File: src/rtl/fixed_point_formatter_if.sv
// Handshake bundle for the fixed-point formatter.
// The operand side is valid/ready in; the character stream is valid/ready out.
interface fixed_point_formatter_if;
  logic        in_valid;
  logic        in_ready;
  logic [7:0]  result_integer;
  logic [22:0] result_decimal;
  logic        out_valid;
  logic        out_ready;
  logic [7:0]  out_data;
  logic        out_last;
  logic        busy;

  // Producer of operands and consumer of characters.
  modport master (
    output in_valid, result_integer, result_decimal, out_ready,
    input  in_ready, out_valid, out_data, out_last, busy
  );

  // The formatter itself.
  modport slave (
    input  in_valid, result_integer, result_decimal, out_ready,
    output in_ready, out_valid, out_data, out_last, busy
  );
endinterface

File: src/rtl/fixed_point_formatter.sv
// Fixed-point to ASCII decimal formatter.
// Captures a signed 8.23 value, converts the integer magnitude to BCD with a
// double-dabble pass, then streams sign, integer digits, '.', and truncated
// fraction digits through a registered valid/ready output.
module fixed_point_formatter #(
  parameter int FRAC_DIGITS = 4
) (
  input  logic                     clk,
  input  logic                     rst_n,
  fixed_point_formatter_if.slave   bus
);

  typedef enum logic [2:0] {IDLE, CONV, SIGN, INT, POINT, FRAC} state_e;

  localparam logic [2:0] FD_LAST = (FRAC_DIGITS == 0) ? 3'd0 : 3'(FRAC_DIGITS - 1);

  state_e      state_q, state_d;
  logic        neg_q, neg_d;
  logic        nz_q, nz_d;
  logic [22:0] frac_q, frac_d;
  logic [19:0] dd_q, dd_d;      // {hundreds, tens, ones, binary}
  logic [2:0]  cnt_q, cnt_d;
  logic [1:0]  idx_q, idx_d;    // integer digit being emitted (2 = hundreds)
  logic [2:0]  fcnt_q, fcnt_d;
  logic        out_valid_q, out_valid_d;
  logic [7:0]  out_data_q, out_data_d;
  logic        out_last_q, out_last_d;

  logic        in_ready;
  logic [30:0] v;
  logic [31:0] m;
  logic [1:0]  int_start;
  logic [26:0] p;
  logic        have;
  logic        last;
  logic        emit_int;
  logic [1:0]  k;
  logic [3:0]  dig;
  logic [7:0]  ch;
  state_e      nxt;
  logic [1:0]  idx_nxt;
  logic [2:0]  fcnt_nxt;
  logic [22:0] frac_nxt;

  // One double-dabble step: add 3 to any BCD digit >= 5, then shift left.
  function automatic logic [19:0] dd_step(input logic [19:0] x);
    logic [19:0] t;
    t = x;
    if (t[11:8]  >= 4'd5) t[11:8]  = t[11:8]  + 4'd3;
    if (t[15:12] >= 4'd5) t[15:12] = t[15:12] + 4'd3;
    if (t[19:16] >= 4'd5) t[19:16] = t[19:16] + 4'd3;
    return {t[18:0], 1'b0};
  endfunction

  // Magnitude is 32 bits wide so -128.0 negates without overflow.
  always_comb begin
    v = {bus.result_integer, bus.result_decimal};
    m = v[30] ? (~{v[30], v} + 32'd1) : {v[30], v};
  end

  assign in_ready      = (state_q == IDLE) && !out_valid_q;
  assign bus.in_ready  = in_ready;
  assign bus.busy      = !in_ready;
  assign bus.out_valid = out_valid_q;
  assign bus.out_data  = out_data_q;
  assign bus.out_last  = out_last_q;

  // Leading-zero suppression: first integer digit to print.
  always_comb begin
    if (dd_q[19:16] != 4'd0)      int_start = 2'd2;
    else if (dd_q[15:12] != 4'd0) int_start = 2'd1;
    else                          int_start = 2'd0;
  end

  // Next-state, character selection and output register load.
  always_comb begin
    state_d     = state_q;
    neg_d       = neg_q;
    nz_d        = nz_q;
    frac_d      = frac_q;
    dd_d        = dd_q;
    cnt_d       = cnt_q;
    idx_d       = idx_q;
    fcnt_d      = fcnt_q;
    out_valid_d = out_valid_q;
    out_data_d  = out_data_q;
    out_last_d  = out_last_q;
    have        = 1'b0;
    last        = 1'b0;
    emit_int    = 1'b0;
    k           = idx_q;
    dig         = 4'd0;
    ch          = 8'h00;
    nxt         = state_q;
    idx_nxt     = idx_q;
    fcnt_nxt    = fcnt_q;
    frac_nxt    = frac_q;
    p           = {4'd0, frac_q} * 27'd10;

    case (state_q)
      IDLE: begin
        if (bus.in_valid && in_ready) begin
          state_d = CONV;
          neg_d   = v[30];
          nz_d    = |m;
          dd_d    = {12'd0, m[30:23]};
          frac_d  = m[22:0];
          cnt_d   = 3'd0;
        end
      end
      CONV: begin
        dd_d  = dd_step(dd_q);
        cnt_d = cnt_q + 3'd1;
        if (cnt_q == 3'd7) state_d = SIGN;
      end
      SIGN: begin
        have = 1'b1;
        if (neg_q && nz_q) begin
          ch      = 8'h2D;
          nxt     = INT;
          idx_nxt = int_start;
        end else begin
          // No sign: the first integer digit goes out in this same slot.
          emit_int = 1'b1;
          k        = int_start;
        end
      end
      INT: begin
        have     = 1'b1;
        emit_int = 1'b1;
        k        = idx_q;
      end
      POINT: begin
        have     = 1'b1;
        ch       = 8'h2E;
        nxt      = FRAC;
        fcnt_nxt = 3'd0;
      end
      FRAC: begin
        have     = 1'b1;
        ch       = 8'h30 + {4'd0, p[26:23]};
        frac_nxt = p[22:0];
        fcnt_nxt = fcnt_q + 3'd1;
        if (fcnt_q == FD_LAST) begin
          last = 1'b1;
          nxt  = IDLE;
        end else begin
          nxt  = FRAC;
        end
      end
      default: state_d = IDLE;
    endcase

    if (emit_int) begin
      case (k)
        2'd2:    dig = dd_q[19:16];
        2'd1:    dig = dd_q[15:12];
        default: dig = dd_q[11:8];
      endcase
      ch = 8'h30 + {4'd0, dig};
      if (k != 2'd0) begin
        nxt     = INT;
        idx_nxt = k - 2'd1;
      end else if (FRAC_DIGITS == 0) begin
        nxt  = IDLE;
        last = 1'b1;
      end else begin
        nxt  = POINT;
      end
    end

    // Load the next character whenever the output slot is empty or draining.
    if (have && (!out_valid_q || bus.out_ready)) begin
      out_valid_d = 1'b1;
      out_data_d  = ch;
      out_last_d  = last;
      state_d     = nxt;
      idx_d       = idx_nxt;
      fcnt_d      = fcnt_nxt;
      frac_d      = frac_nxt;
    end else if (out_valid_q && bus.out_ready) begin
      out_valid_d = 1'b0;
      out_last_d  = 1'b0;
    end
  end

  // State and datapath registers.
  always_ff @(posedge clk or negedge rst_n) begin
    if (!rst_n) begin
      state_q     <= IDLE;
      neg_q       <= 1'b0;
      nz_q        <= 1'b0;
      frac_q      <= '0;
      dd_q        <= '0;
      cnt_q       <= '0;
      idx_q       <= '0;
      fcnt_q      <= '0;
      out_valid_q <= 1'b0;
      out_data_q  <= 8'h00;
      out_last_q  <= 1'b0;
    end else begin
      state_q     <= state_d;
      neg_q       <= neg_d;
      nz_q        <= nz_d;
      frac_q      <= frac_d;
      dd_q        <= dd_d;
      cnt_q       <= cnt_d;
      idx_q       <= idx_d;
      fcnt_q      <= fcnt_d;
      out_valid_q <= out_valid_d;
      out_data_q  <= out_data_d;
      out_last_q  <= out_last_d;
    end
  end

endmodule

File: src/flat_wrapper.sv
// flat-port wrapper written by rule: the top's interface ports become plain ports
module fixed_point_formatter_flat 
#(
  parameter int FRAC_DIGITS = 4
)
  (clk, rst_n, bus_in_valid, bus_result_integer, bus_result_decimal, bus_out_ready, bus_in_ready, bus_out_valid, bus_out_data, bus_out_last, bus_busy);
  fixed_point_formatter_if bus_i ();
  input  logic clk;
  input  logic rst_n;
  input wire logic [$bits(bus_i.in_valid)-1:0] bus_in_valid;
  input wire logic [$bits(bus_i.result_integer)-1:0] bus_result_integer;
  input wire logic [$bits(bus_i.result_decimal)-1:0] bus_result_decimal;
  input wire logic [$bits(bus_i.out_ready)-1:0] bus_out_ready;
  output wire logic [$bits(bus_i.in_ready)-1:0] bus_in_ready;
  output wire logic [$bits(bus_i.out_valid)-1:0] bus_out_valid;
  output wire logic [$bits(bus_i.out_data)-1:0] bus_out_data;
  output wire logic [$bits(bus_i.out_last)-1:0] bus_out_last;
  output wire logic [$bits(bus_i.busy)-1:0] bus_busy;
  assign bus_i.in_valid = bus_in_valid;
  assign bus_i.result_integer = bus_result_integer;
  assign bus_i.result_decimal = bus_result_decimal;
  assign bus_i.out_ready = bus_out_ready;
  assign bus_in_ready = bus_i.in_ready;
  assign bus_out_valid = bus_i.out_valid;
  assign bus_out_data = bus_i.out_data;
  assign bus_out_last = bus_i.out_last;
  assign bus_busy = bus_i.busy;
  fixed_point_formatter #(.FRAC_DIGITS(FRAC_DIGITS)) u_core (.clk(clk), .rst_n(rst_n), .bus(bus_i));
endmodule
File: config.mk
export PLATFORM = ihp-sg13g2
export DESIGN_NAME = fixed_point_formatter_flat
export DESIGN_NICKNAME = d
export VERILOG_FILES = /design/src/rtl/fixed_point_formatter_if.sv /design/src/rtl/fixed_point_formatter.sv /design/src/flat_wrapper.sv
export SDC_FILE = /design/constraint.sdc
export NUM_CORES = 1
export LEC_CHECK = 0
export BUFFER_PORTS_ARGS = -buffer_cell sg13g2_buf_4
export CORE_MARGIN = 25
export CORE_UTILIZATION = 25
export DETAILED_ROUTE_END_ITERATION = 8
export PLACE_DENSITY = 0.38
export SLEW_MARGIN = 20
export SYNTH_ARGS = -nofsm -noshare
export SYNTH_HDL_FRONTEND = slang
export SYNTH_SLANG_ARGS = --single-unit
File: constraint.sdc
create_clock -name clk -period 3.3 [get_ports clk]
set_input_delay 0.165 -clock clk [delete_from_list [all_inputs] [get_ports clk]]
set_output_delay 0.165 -clock clk [all_outputs]
set_load 0.05 [all_outputs]
==> results.py, run 1 <==
metrics = {
    "placed_design": {
        "placed_cells": 964,
        "dpl-instance-area_um2": 11800,
        "dp_slack_ns": 0.950,
        "io_buffers": 44,
        "dp_hpwl_um": 23100,
        "place.gp.congestion": 0.497,
    },
    "sta": {
        "finalCriticalPeriod_ns": 2.39,
        "drv_slew": 0,
        "finalWorstSetupSlack_ns": 0.915,
        "setup_viol": 0,
        "fin_skew_ns": 0.00561,
        "slew_headroom": 0.821,
        "rsz0062_at_grt": "no",
        "hold_viol": 0,
        "period_share": 0.723,
        "worstMarginPinSlew_ns": 0.450,
        "fin_setup_tns_ns": 0,
        "fmax_mhz": 419,
        "drv_fanout": 1,
    },
    "grt": {
        "first_global_vias": 6630,
        "grt_use_total": 0.0549,
        "grt_first_pass_wirelength_um": 44200,
        "antenna_found_initial": 0,
        "grt_max_degree": 17,
        "grt-ovfl-total": 0,
    },
    "layout": {
        "final_area_um2": 12600,
        "layoutNonFillerInstCount": 981,
        "diodes": 0,
        "layout.nets": 1018,
        "final_common_cell": "o21ai_1",
        "layout-drive-gt1-share": 0.0866,
        "final_cell_mix": "o21ai_1, nand2_1, buf_1",
        "finalCoreUtilization": 0.277,
        "syn_to_final_growth_pct": 8.59,
    },
    "outcome": {
        "violations": "max-fanout violations",
        "status": "finished with violations",
    },
    "detailed_routing": {
        "drtIter0Drc": 370,
        "drcViolationCount": 0,
        "num_vias": 6350,
        "vias_per_cell": 6.47,
        "detail-route-antenna-nets": 0,
        "dr.pass1.iters": 4,
        "wl_um": 28700,
        "post_drt_wl_per_cell_um": 29.2,
    },
    "worst_setup_path": {
        "required_ns": 3.47,
        "cp_data_arrival_time_ns": 2.55,
        "max_stage_delay_ns": 0.34,
        "critPathTopFamily": "compound AO/OA/AOI/OAI gates",
        "startpoint_type": "flop",
        "r2r_setup_slack_ns": 0.91,
        "cp_num_cells": 12,
        "r2r_cells": 12,
        "worst-path-max-fanout": 8,
        "timing.rr.start": "u_core.frac_q[8]$_DFFE_PN0P_",
        "worst_path_max_delay_cell": "a221oi_1",
        "path_cells": "buf_1 > buf_1 > and2_1 > a21oi_1 > a22oi_1 > or4_1 > o21ai_1 > o21ai_1 > a221oi_1 > xnor2_1 > nand2_1 > a22oi_1",
        "worst-setup-path-type": "flop to flop",
        "regToRegEndpoint": "u_core.frac_q[21]$_DFFE_PN0P_",
        "end_kind": "flop",
        "crit_start": "u_core.frac_q[8]$_DFFE_PN0P_",
        "cp_num_buf_inv": 2,
        "cp-endpoint": "u_core.frac_q[21]$_DFFE_PN0P_",
    },
    "synthesis": {
        "syn-cell-area_um2": 11600,
        "avgSynthCellArea_um2": 12.6,
        "synthTopCellsByArea": "dfrbpq_1, o21ai_1, nand2_1, xnor2_1, a21oi_1",
        "synth-seq-area-share": 0.270,
        "ys.warnings.count": 1,
        "postSynthCellCount": 923,
        "ys_ff_latch": 64,
        "yosysTopAreaCell": "dfrbpq_1",
        "synth-main-ff-cell": "dfrbpq_1",
        "yosysTopAreaCellShare": 0.270,
        "synth_cell_type_count": 41,
    },
    "clocking": {
        "root_buffer": "buf_8",
        "ctsResizeCount": 0,
        "postCtsSetupRepairBufs": 0,
        "cts_made_buffers": 17,
        "cts_sinks": 64,
        "path_clk_slew_ns": 0.03,
        "htreeDepth": 4,
        "cts_max_path_buffers": 2,
        "cts_tree": "done",
        "insertion_delay_ns": 0.30,
        "cts-hold-fix-buffers": 0,
    },
    "die": {
        "io_pins": 47,
        "initial_core_util": 0.255,
        "num_rows": 56,
        "fp.dieW_um": 265,
        "nWellTaps": 0,
        "coreArea_um2": 45400,
        "die_h_um": 265,
        "die-area_um2": 70400,
    },
    "pwr": {
        "pwr_density_cell_nw_per_um2": 472,
        "ir_drop_mv": 6.85,
        "static-leakage-power_uw": 2.10,
    },
    "hold_path": {
        "min_path_type": "primary input to async pin",
    },
    "job": {
        "drv_cap": 0,
    },
}
-- report_power, final --
group	total (uW)	internal, uW	switching [uW]
combinational	3140	1200	1950
clock	1030	725	302
sequential	1770	1510	259
-- how the worst min path moves through the flow --
stage	from	endpoint	slack [ns]	depth (start not counted)
after global placement	u_core.bus.out_data[5]$_DFFE_PN0P_	u_core.bus.out_data[5]$_DFFE_PN0P_	0.28	1
after CTS	rst_n	u_core.dd_q[4]$_DFFE_PN0P_	0.03	1
final	rst_n	u_core.dd_q[4]$_DFFE_PN0P_	0.06	1
after floorplan	rst_n	u_core.bus.out_data[0]$_DFFE_PN0P_	0.26	0
after detailed placement	u_core.bus.out_data[5]$_DFFE_PN0P_	u_core.bus.out_data[5]$_DFFE_PN0P_	0.28	1
after global routing	rst_n	u_core.dd_q[4]$_DFFE_PN0P_	0.03	1
-- stage by stage --
step	total power, uW	hold slack, ns
floorplan	4270	0.262
global placement	5000	0.280
detailed placement	4950	0.281
CTS	6010	0.0336
global route	6450	0.0299
finish	5940	0.0611
-- final cells by class --
class / count / area (um2)
clock buffer: 17 / 749
fill: 3187 / 32800
inverter: 40 / 227
multi-input combinational: 729 / 7210
sequential: 64 / 3140
tie: 2 / 14.5
timing repair buffer: 129 / 1260
-- cell families after synthesis --
kind of cell | after synthesis | synth area share
buf+inv | 129 | 0.107
compound gates | 267 | 0.228
xor+xnor | 83 | 0.104
flops | 64 | 0.270
simple gates | 371 | 0.277
mux | 8 | 0.0127
other cells | 1 | 0.000626
-- Yosys cell counts (24+ instances only) --
| cell | count |
|---|---|
| nor2b_1 | 24 |
| a21oi_1 | 69 |
| o21ai_1 | 129 |
| nand2_1 | 109 |
| a22oi_1 | 37 |
| xnor2_1 | 53 |
| nor2_1 | 76 |
| inv_1 | 35 |
| buf_1 | 50 |
| nand2b_1 | 27 |
| dfrbpq_1 | 64 |
| xor2_1 | 30 |
| nor3_1 | 27 |
-- flip-flops by register name (all words and copies together) (netlist names) --
| register | flops |
|---|---|
| u_core.frac_q | 23 |
| u_core.dd_q | 20 |
| u_core.bus.out_data | 6 |
| u_core.cnt_q | 3 |
| u_core.fcnt_q | 3 |
| u_core.state_q | 3 |
| u_core.idx_q | 2 |
| u_core.bus.out_last | 1 |
| u_core.bus.out_valid | 1 |
| u_core.neg_q | 1 |
| u_core.nz_q | 1 |
-- metal layers --
layer,share of wire,track usage,wire length [um]
Metal2,0.52,0.129,14900
Metal3,0.47,0.0937,13300
Metal4,0.015,0.000558,430
Metal5,0.0011,0,32
Note: power is estimated with default switching activity, not from simulation.
==> inputs of run 2 (changes only) <==
==> constraint.sdc (replaced) <==
create_clock -name clk -period 2.5 [get_ports clk]
set_input_delay 0.125 -clock clk [delete_from_list [all_inputs] [get_ports clk]]
set_output_delay 0.125 -clock clk [all_outputs]
set_load 0.05 [all_outputs]
==> run 2 against run 1 <==
  * The flow still finishes with violations (max-fanout violations)
  * Clock-buffer cell count is the same
  * Final cell count rose by 0.92%
  * Via count shrank 0.79%
  * First-iteration DRC count down 33%
  * Worst setup slack got worse by 0.57 ns
  * Critical path type unchanged
  * Non-clock buffer count grew 9
  * Clock power is 31% higher
  * Routed wire length down 2.3%
  * Combinational power rose by 32%
  * Design area increased by 0.58%
==> results.py, run 2 (synthesis gave the netlist of run 1 again) <==
metrics = {
    "outcome": {
        "status": "finished with violations",
        "violations": "max-fanout violations",
    },
    "worst_setup_path": {
        "r2r_cells": 11,
        "startpoint_type": "flop",
        "required_ns": 2.67,
        "end_kind": "flop",
        "worst-path-max-fanout": 8,
        "regToRegEndpoint": "u_core.frac_q[21]$_DFFE_PN0P_",
        "r2r_setup_slack_ns": 0.34,
        "cp_data_arrival_time_ns": 2.33,
        "worst-setup-path-type": "flop to flop",
        "timing.rr.start": "u_core.frac_q[5]$_DFFE_PN0P_",
    },
    "grt": {
        "grt_first_pass_wirelength_um": 43300,
        "grt_max_degree": 17,
        "grt-ovfl-total": 0,
        "grt_use_total": 0.0534,
        "antenna_found_initial": 0,
        "first_global_vias": 6627,
    },
    "pwr": {
        "power.internal_uw": 4560,
        "p_sw_uw": 3290,
        "swShare": 0.419,
        "static-leakage-power_uw": 2.10,
        "pwr_density_cell_nw_per_um2": 619,
        "clkPwrFrac": 0.172,
        "p_seq_frac": 0.299,
        "ir_drop_mv": 7.12,
        "p_comb_frac": 0.529,
    },
    "placed_design": {
        "place.gp.congestion": 0.497,
        "io_buffers": 44,
        "dp_hpwl_um": 22700,
        "dpl-instance-area_um2": 11900,
    },
    "clocking": {
        "postCtsSetupRepairBufs": 0,
        "root_buffer": "buf_8",
        "cts-hold-fix-buffers": 0,
        "insertion_delay_ns": 0.30,
        "htreeDepth": 4,
        "ctsResizeCount": 0,
        "cts_made_buffers": 17,
        "path_clk_slew_ns": 0.03,
        "cts_max_path_buffers": 2,
        "cts_sinks": 64,
        "cts_tree": "done",
    },
    "detailed_routing": {
        "detail-route-antenna-nets": 0,
        "drcViolationCount": 0,
        "drtIter0Drc": 249,
        "vias_per_cell": 6.36,
        "dr.pass1.iters": 6,
        "wl_um": 28000,
        "post_drt_wl_per_cell_um": 28.3,
        "num_vias": 6300,
    },
    "sta": {
        "setup_viol": 0,
        "finalCriticalPeriod_ns": 2.16,
        "hold_slack_ns": 0.0362,
        "period_share": 0.863,
        "fin_setup_tns_ns": 0,
        "fmax_mhz": 463,
        "drv_slew": 0,
        "hold_viol": 0,
        "worstMarginPinSlew_ns": 0.539,
        "drv_fanout": 1,
        "slew_headroom": 0.785,
        "fin_skew_ns": 0.00733,
        "rsz0062_at_grt": "no",
    },
    "layout": {
        "final_common_cell": "o21ai_1",
        "largest_reg_flops": 23,
        "final.fill_count": 3184,
        "final_cell_mix": "o21ai_1, nand2_1, buf_1",
        "layout-drive-gt1-share": 0.0899,
        "final_area_um2": 12700,
        "syn_to_final_growth_pct": 9.22,
        "finalCoreUtilization": 0.279,
        "layout.nets": 1027,
        "diodes": 0,
        "largest_register": "u_core.frac_q",
    },
    "die": {
        "io_pins": 47,
        "die_h_um": 265,
        "initial_core_util": 0.255,
        "die-area_um2": 70400,
        "nWellTaps": 0,
        "num_rows": 56,
        "fp.dieW_um": 265,
        "coreArea_um2": 45400,
    },
    "job": {
        "drv_cap": 0,
    },
    "hold_path": {
        "min_path_type": "primary input to async pin",
    },
}
run 2: changes by cell type in the layout (fill, tap and decap cells not counted):
cell   previous run  this run
buf_1            85        90
buf_2             0         4
run 2: worst max-delay path by stage:
stage / startpoint / endpoint / slack, ns / depth (start not counted)
global route: u_core.frac_q[5]$_DFFE_PN0P_ / u_core.bus.out_data[1]$_DFFE_PN0P_ / 0.07 / 12
finish: u_core.frac_q[5]$_DFFE_PN0P_ / u_core.frac_q[21]$_DFFE_PN0P_ / 0.34 / 11
floorplan: u_core.bus.out_valid$_DFFE_PN0P_ / u_core.frac_q[1]$_DFFE_PN0P_ / 0.36 / 7
detailed placement: u_core.frac_q[5]$_DFFE_PN0P_ / u_core.frac_q[21]$_DFFE_PN0P_ / 0.30 / 11
global placement: bus_result_decimal[1] / u_core.dd_q[7]$_DFFE_PN0P_ / 0.36 / 11
CTS: u_core.frac_q[5]$_DFFE_PN0P_ / u_core.bus.out_data[1]$_DFFE_PN0P_ / 0.30 / 12
run 2: power by group through the flow:
stage	Clock (uW)	Sequential, uW	Combinational (uW)
floorplan	0	2200	3430
global placement	0	2360	4240
detailed placement	0	2360	4160
CTS	1370	2350	4190
global route	1410	2410	4660
finish	1350	2350	4150
run 2: final cells by class:
type                    instances  area, um2  area share
clock buffers                  17        749      0.0592
flip-flops and latches         64       3140       0.248
repair buffers                138       1330       0.105
multi-input cells             729       7210       0.569
inverters                      40        227      0.0179
tie cells                       2       14.5     0.00115
run 2: per-layer routing:
layer / wire (um) / track usage / vias up / share of wire
Metal4: 229 / 0 / 2 / 0.0082
Metal3: 13200 / 0.0920 / 59 / 0.47
Metal5: 13 / 0 / - / 0.00046
Metal2: 14600 / 0.124 / 2925 / 0.52
Metal1: - / - / 3314 / -
run 2: worst max-delay path, cell delays in order (launching register included):
cell	delay, ns
dfrbpq_1	0.25
buf_1	0.20
xor2_1	0.17
nand2_2	0.07
nor3_2	0.04
or4_1	0.27
o21ai_1	0.20
o21ai_1	0.15
a221oi_1	0.36
xnor2_1	0.17
nand2_1	0.07
a22oi_1	0.08
run 2: through the flow:
step,total power (uW),setup WS (ns),instances
detailed placement,6520,0.295,973
floorplan,5630,0.363,924
global route,8480,0.0669,990
CTS,7900,0.296,990
finish,7840,0.341,990
global placement,6600,0.356,973
==> inputs of run 3 (changes only) <==
--- a/config.mk
+++ b/config.mk
@@ -9,6 +9,7 @@
 export CORE_MARGIN = 25
 export CORE_UTILIZATION = 25
 export DETAILED_ROUTE_END_ITERATION = 8
+export HOLD_SLACK_MARGIN = 0.05
 export PLACE_DENSITY = 0.38
 export SLEW_MARGIN = 20
 export SYNTH_ARGS = -nofsm -noshare
==> run 3 against run 2 <==
  * Largest power group unchanged
  * Total power about the same
  * The flow still finishes with violations (max-fanout violations)
  * Worst setup slack worse by 0.027 ns
  * Via count about the same
  * Core utilization up 0.22 points
  * Global-route usage about the same
  * Die area unchanged
  * Register-to-register slack worse by 0.03 ns
  * Clock power about the same
==> results.py, run 3 (synthesis gave the netlist of run 1 again) <==
metrics = {
    "hold_path": {
        "min_path_type": "primary input to flop",
        "min-delay-start": "bus_result_integer[0]",
        "hold_path_depth": 4,
        "hold_end": "u_core.dd_q[0]$_DFFE_PN0P_",
    },
    "worst_setup_path": {
        "required_ns": 2.67,
        "path_cells": "buf_1 > xor2_1 > nand2_2 > nor3_2 > or4_1 > o21ai_1 > o21ai_1 > a221oi_1 > xnor2_1 > nand2_1 > a22oi_1",
        "cp_data_arrival_time_ns": 2.36,
        "regToRegEndpoint": "u_core.frac_q[21]$_DFFE_PN0P_",
        "max_stage_delay_ns": 0.36,
        "critPathMostFrequentCell": "o21ai_1",
        "worst-setup-path-type": "flop to flop",
        "startpoint_type": "flop",
        "r2r_cells": 11,
        "worst_path_max_delay_cell": "a221oi_1",
        "end_kind": "flop",
        "timing.rr.start": "u_core.frac_q[5]$_DFFE_PN0P_",
        "worst-path-max-fanout": 8,
        "r2r_setup_slack_ns": 0.31,
    },
    "sta": {
        "slew_headroom": 0.787,
        "setup_viol": 0,
        "finalCriticalPeriod_ns": 2.19,
        "hold_viol": 0,
        "drv_fanout": 1,
        "worstMarginPinSlew_ns": 0.534,
        "period_share": 0.874,
        "fmax_mhz": 458,
        "rsz0062_at_grt": "no",
        "drv_slew": 0,
        "fin_skew_ns": 0.00690,
        "fin_setup_tns_ns": 0,
    },
    "detailed_routing": {
        "post_drt_wl_per_cell_um": 28.2,
        "drcViolationCount": 0,
        "detail-route-antenna-nets": 0,
        "wl_metal4_um": 229,
        "wl_metal3_um": 13100,
        "vias_per_cell": 6.33,
        "drtIter0Drc": 238,
        "dr.pass1.iters": 6,
        "wl_metal2_um": 14700,
        "num_vias": 6306,
        "wl_um": 28000,
    },
    "placed_design": {
        "dpl-instance-area_um2": 11900,
        "dp_hpwl_um": 22700,
        "io_buffers": 44,
        "place.gp.congestion": 0.497,
    },
    "clocking": {
        "root_buffer": "buf_8",
        "insertion_delay_ns": 0.30,
        "path_clk_slew_ns": 0.03,
        "cts_made_buffers": 17,
        "cts_max_path_buffers": 2,
        "cts_sinks": 64,
        "htreeDepth": 4,
        "cts_tree": "done",
    },
    "grt": {
        "grt_use_total": 0.0534,
        "grt_max_degree": 17,
        "gr-usage-metal2": 0.125,
        "gr-usage-metal4": 0,
        "first_global_vias": 6648,
        "grt_first_pass_wirelength_um": 43400,
        "grtUsagemetal3": 0.0920,
        "grt-ovfl-total": 0,
        "busiest_layer": "Metal2",
        "antenna_found_initial": 0,
    },
    "layout": {
        "diodes": 0,
        "layout-drive-gt1-share": 0.0894,
        "final_area_um2": 12800,
        "largest_reg_flops": 23,
        "final_cell_mix": "o21ai_1, nand2_1, buf_1",
        "largest_register": "u_core.frac_q",
        "layout.nets": 1033,
        "final_common_cell": "o21ai_1",
        "final.fill_count": 3180,
        "syn_to_final_growth_pct": 10.1,
    },
    "pwr": {
        "ir_drop_mv": 7.14,
        "static-leakage-power_uw": 2.09,
        "pwr_density_cell_nw_per_um2": 615,
    },
    "die": {
        "io_pins": 47,
        "coreArea_um2": 45400,
        "die-area_um2": 70400,
        "nWellTaps": 0,
        "fp.dieW_um": 265,
        "num_rows": 56,
        "initial_core_util": 0.255,
        "die_h_um": 265,
    },
    "job": {
        "drv_cap": 0,
    },
    "outcome": {
        "status": "finished with violations",
        "violations": "max-fanout violations",
    },
}
==> run 3: how the worst max path moves through the flow <==
| stage | startpoint | endpoint | slack (ns) | depth (start not counted) |
|---|---|---|---|---|
| after floorplan | u_core.bus.out_valid$_DFFE_PN0P_ | u_core.frac_q[1]$_DFFE_PN0P_ | 0.36 | 7 |
| after global placement | bus_result_decimal[1] | u_core.dd_q[7]$_DFFE_PN0P_ | 0.36 | 11 |
| after detailed placement | u_core.frac_q[5]$_DFFE_PN0P_ | u_core.frac_q[21]$_DFFE_PN0P_ | 0.30 | 11 |
| after CTS | u_core.frac_q[5]$_DFFE_PN0P_ | u_core.bus.out_data[1]$_DFFE_PN0P_ | 0.30 | 12 |
| after global routing | u_core.frac_q[5]$_DFFE_PN0P_ | u_core.bus.out_data[1]$_DFFE_PN0P_ | 0.07 | 12 |
| final | u_core.frac_q[5]$_DFFE_PN0P_ | u_core.frac_q[21]$_DFFE_PN0P_ | 0.31 | 11 |
==> run 3: critical path, delay by kind of cell, from the launching register on <==
family / cells / cell delay, ns
XOR/XNOR: 2 / 0.34
AND/OR/NAND/NOR: 4 / 0.47
AO/OA/AOI/OAI: 4 / 0.79
buffers and inverters: 1 / 0.20
flip-flops: 1 / 0.25
==> run 3: repair_timing <==
action                                 in CTS  in global routing
setup buffers                               0                  0
setup endpoints to repair                   0                  0
endpoints found under the hold margin       8                  0
hold buffers                                6                  0
resized for setup                           0                  0
==> run 3: metrics by stage <==
step                cells  utilization  setup slack, ns  power [uW]  hold WS [ns]
global route          996        0.281           0.0669        8490        0.0760
detailed placement    973        0.262            0.295        6520         0.288
global placement      973        0.262            0.356        6600         0.283
floorplan             924            -            0.363        5630         0.222
CTS                   996        0.281            0.296        7910        0.0661
finish                996        0.281            0.315        7850         0.102
==> run 3: where the power goes <==
part	internal, uW	switching (uW)
Combinational	1610	2550
Clock	956	386
Sequential	2000	347
==> run 3: area by class of cell <==
type	count	area, um2	share of cell area
timing repair buffer	144	1430	0.112
sequential	64	3140	0.246
inverter	40	227	0.0178
tie	2	14.5	0.00114
multi-input combinational	729	7210	0.565
clock buffer	17	749	0.0587
==> run 3: layer usage <==
layer   part of all wire  vias to the layer above
Metal4            0.0082                        0
Metal3              0.47                       53
Metal5                 0                        -
Metal1                 -                     3324
Metal2              0.52                     2929
